--- config.mk ---
export PLATFORM = asap7
export DESIGN_NAME = register_file_onehot
export DESIGN_NICKNAME = d
export VERILOG_FILES = /design/src/rtl/register_file_onehot.sv
export SDC_FILE = /design/constraint.sdc
export NUM_CORES = 2
export LEC_CHECK = 0
export BUFFER_PORTS_ARGS = -buffer_cell BUFx3_ASAP7_75t_R
export CAP_MARGIN = 30
export CORE_MARGIN = 1
export CORE_UTILIZATION = 50
export CORNER = BC
export CTS_CLUSTER_DIAMETER = 8
export CTS_CLUSTER_SIZE = 14
export DETAILED_ROUTE_END_ITERATION = 6
export PLACE_DENSITY = 0.68
export REMOVE_ABC_BUFFERS = 1
export SLEW_MARGIN = 0
export SYNTH_ARGS = -nofsm -noshare
export SYNTH_HDL_FRONTEND = slang
export SYNTH_SLANG_ARGS = --single-unit
--- constraint.sdc ---
# times in ps, capacitances in fF
create_clock -name clk -period 360 [get_ports clk]
set_input_delay 0 -clock clk [delete_from_list [all_inputs] [get_ports clk]]
set_output_delay 0 -clock clk [all_outputs]
set_load 2 [all_outputs]
--- src/rtl/register_file_onehot.sv ---
// register_file_onehot: 32 x WIDTH register file with a one-hot write port,
// two registered read ports, write-to-read bypass and a sticky illegal-select flag.
module register_file_onehot #(
    parameter int WIDTH    = 32,
    parameter int ZERO_REG = 1,
    parameter int BYPASS   = 1
) (
    input  logic             clk,
    input  logic             reset,
    input  logic             wr_en,
    input  logic [31:0]      wr_sel,
    input  logic [WIDTH-1:0] wr_data,
    input  logic [4:0]       rd_addr_a,
    input  logic [4:0]       rd_addr_b,
    output logic [WIDTH-1:0] rd_data_a,
    output logic [WIDTH-1:0] rd_data_b,
    output logic             sel_err,
    output logic [7:0]       wr_count
);
    logic [WIDTH-1:0] r_regs [32];
    logic             w_onehot;
    logic             w_legal;
    logic             w_illegal;
    logic [WIDTH-1:0] w_next_a;
    logic [WIDTH-1:0] w_next_b;
    // wr_en gates everything so an X or multi-hot select is harmless while idle
    always_comb begin
        w_onehot  = (wr_sel != 32'd0) && ((wr_sel & (wr_sel - 32'd1)) == 32'd0);
        w_legal   = wr_en && w_onehot;
        w_illegal = wr_en && !w_onehot;
        w_next_a  = (ZERO_REG != 0 && rd_addr_a == 5'd0) ? '0 :
                    (BYPASS != 0 && w_legal && wr_sel[rd_addr_a]) ? wr_data : r_regs[rd_addr_a];
        w_next_b  = (ZERO_REG != 0 && rd_addr_b == 5'd0) ? '0 :
                    (BYPASS != 0 && w_legal && wr_sel[rd_addr_b]) ? wr_data : r_regs[rd_addr_b];
    end
    always_ff @(posedge clk) begin
        if (reset) begin
            for (int i = 0; i < 32; i++) r_regs[i] <= '0;
            rd_data_a <= '0;
            rd_data_b <= '0;
            sel_err   <= 1'b0;
            wr_count  <= 8'd0;
        end else begin
            for (int i = 0; i < 32; i++)
                if (w_legal && wr_sel[i] && !(ZERO_REG != 0 && i == 0)) r_regs[i] <= wr_data;
            rd_data_a <= w_next_a;
            rd_data_b <= w_next_b;
            if (w_illegal) sel_err <= 1'b1;
            if (w_legal) wr_count <= wr_count + 8'd1;
        end
    end
endmodule
==> key figures <==
Global route
  • Tot GR Track Use: 17.9%
  • Grt total ovfl: 0
  • First-pass GRT wire length: 49.2 mm
  • Vias in the first global route: 78500
  • Largest net degree at the start of global routing: 90

Die
  • Row count: 167
  • IO Pins: 150
  • Die X-Extent: 47.4 um
  • Area of the die: 0.00224 sq mm
  • Core area: 0.00204 sq mm
  • Die height: 47.4 um
  • Initial core utilization: 50.4%

Clocking
  • Sink Count: 1065
  • Clock Latency Late Sink: 83 ps
  • Reg clk slew, reported paths: 11 ps
  • CTS buffer count: 101
  • Htree depth: 3
  • Root buffer cell: BUFx16f
  • Postcts setup bufs: 0
  • CTS tree: done
  • Clock Path Buffers: 3

Yosys
  • Distinct cells, synth: 30
  • XOR/XNOR Fraction of Synth Area: 0%
  • Top FF cell, synth: DFFHQNx1
  • Synth area leaders: DFFHQNx1 (30%), OA211x2 (12%), AO21x1 (11%)
  • Ys async rst share: 0%
  • Area leader, netlist: DFFHQNx1
  • Most common cell in the netlist: AO21x1
  • FF+latch count, synth: 1065
  • Adder-cell share of the synthesized area: 0.0382%
  • Sequential element share of the synthesized area: 30.2%
  • Post-synth top cells: AO21x1 (1254), DFFHQNx1 (1065), BUFx2 (1063)
  • Syn_area_per_cell: 0.112 sq um
  • Largest family of logic cells by synthesized area: simple AND/OR/NAND/NOR gates
  • Top cell type's share of synthesized area: 30.2%
  • Cells after Synth: 9169
  • Mapped Area: 0.00103 sq mm
  • Simple-gate share of the synthesized area: 33.9%
  • Compound-Gate Fraction of Synth Area: 24.9%
  • Ys Warns: 1

STA
  • # setup viols final: 0
  • Skew final: 10.2 ps
  • Ratio of final minimum period to clock period: 89.7%
  • Max-slew violations: 0
  • Fmax: 3100 MHz
  • Clock period minus worst slack: 323 ps
  • Worst relative slew slack: 8.56%
  • RSZ-0062 raised after global routing: no
  • Final Hold Vio Count: 0
  • WHS: 12.0 ps
  • Slew @ Worst Pin: 293 ps

Pwr
  • Peak supply drop: 7.31 mV
  • Power per cell area: 11500 mW/mm^2
  • Leakage power: 776 nW

Route
  • DR WL/cell: 3.72 um
  • Drt initial violations: 2744
  • Final wirelength: 35.4 mm
  • Routed vias: 91800
  • DR DRC count: 0
  • Antenna viol nets, final: 0
  • Top routing layer used: M7
  • Vias per cell: 9.65
  • M2 WL: 10.7 mm
  • First-pass detailed-route iteration total: 6
  • Routed wl M3: 16.7 mm
  • Wire length on M4: 6.41 mm

Job
  • Maxcap violations: 0

Cells and area
  • Area growth, synth to finish: 6.37%
  • Finished Cell Area: 0.00110 sq mm
  • # nets final: 9121
  • Layout cell share with drive strength beyond 1: 26.8%
  • Diodes inserted: 0

Placed design
  • HPWL Detailed: 21.1 mm
  • GP Congestion: 0.619
  • Placed Area: 0.00102 sq mm
  • IO Port Bufs: 149

Worst setup path
  • Nature of the critical path endpoint: register
  • Critical Path Source Type: primary input
  • Crit-path max FO: 36
  • R2R cell count: 8
  • RR Endpoint: rd_data_b[20]$_SDFF_PP0_
  • Worst reg-to-reg setup slack: 134 ps
  • Worst setup path endpoint: rd_data_b[25]$_SDFF_PP0_
  • CP Class: in -> reg
  • FF-to-FF Start: r_regs[25][20]$_DFFE_PP_
  • WP data arrival: 388 ps
  • WP data required: 425 ps
  • Crit path from: wr_sel[9]

Status
  • Status: finished clean

Min path
  • Hold path depth: 7
  • Worst hold path type: in -> reg
where the power goes:
part | leakage, nW | internal (mW) | switching (mW)
logic | 546 | 0.711 | 1.05
clock network | 54.0 | 4.25 | 2.03
registers | 176 | 4.50 | 0.0121
placed cells by master (no fill, tap or decap), drive strengths merged, types with 12 or more instances in the layout:
cell type	n
AO21	1271
DFFHQN	1065
OA211	1056
BUF	1045
NOR2	1027
AND4	994
NAND2	965
INV	667
OR3	511
OA21	151
AND2	109
AND3	71
AND5	70
AO32	24
OR4	22
OAI21	12
sequential cells by signal, indices dropped and copies added (netlist names):
signal and count:
wr_count 8, sel_err 1, rd_data_a 32, r_regs 992
rd_data_b 32
worst min path at each step:
stage / startpoint / to / slack [ps]
finish: wr_sel[12] / r_regs[12][3]$_SDFFCE_PN0P_ / 12
global route: wr_sel[28] / r_regs[28][24]$_DFFE_PP_ / 9
CTS: wr_sel[11] / r_regs[11][10]$_SDFFCE_PN0P_ / 0.2
detailed placement: wr_en / sel_err$_SDFFE_PP0P_ / 35
global placement: wr_en / sel_err$_SDFFE_PP0P_ / 36
floorplan: reset / wr_count[3]$_SDFFE_PP0P_ / -5
critical path, cell delays in order:
cell     delay, ps
BUFx2           11
BUFx3           15
BUFx2           23
BUFx3           22
OR4x1           28
OR3x1           24
BUFx6f          17
OAI21x1         12
AND4x1          23
BUFx2           14
AND4x2          37
BUFx6f          25
BUFx6f          32
AND5x1          34
BUFx2           15
AO21x1          11
BUFx2           13
stage by stage:
step | utilization, % | total power, mW | setup WS (ps) | TNS (ps) | std cells
after detailed placement | 49.7 | 6.26 | 21.3 | 0 | 9001
after global routing | 53.6 | 12.7 | 50.8 | 0 | 9517
after global placement | 49.7 | 6.25 | 24.4 | 0 | 9001
after floorplan | - | 5.48 | -1831 | -1894370 | 8028
final | 53.6 | 12.6 | 37.1 | 0 | 9517
after CTS | 53.6 | 12.5 | 73.3 | 0 | 9517
per-layer routing:
metal  vias up  global-route usage, %
M5          49                   4.96
M2       49000                   38.9
M4        1064                   7.35
M6          14                  0.153
M7           -                  0.105
M1       32000                      -
M3        9653                   36.0
repair_timing:
action,in CTS,in global routing
resized for setup,0,0
endpoints found under the hold margin,1062,0
endpoints found under the setup margin,0,0
hold buffers,358,0
final cells by class:
type                            instances  area [sq um]
Clock inverter                         26          2.87
Clock buffer                          132          50.5
Timing Repair Buffer                  913          84.5
Sequential cell                      1065           311
Tap cell                              418          12.2
Fill cell                           10500           948
Multi-Input combinational cell       6320           606
Inverter                              643          28.3
kinds of logic (layout without fill, tap and decap cells):
logic type	count (synthesis)	count (layout)
fa+ha+maj	3	3
buf+inv	1784	1714
simple gates	3790	3790
compound gates	2527	2527
flops	1065	1065
No activity file was read; power rests on OpenSTA's default activity.
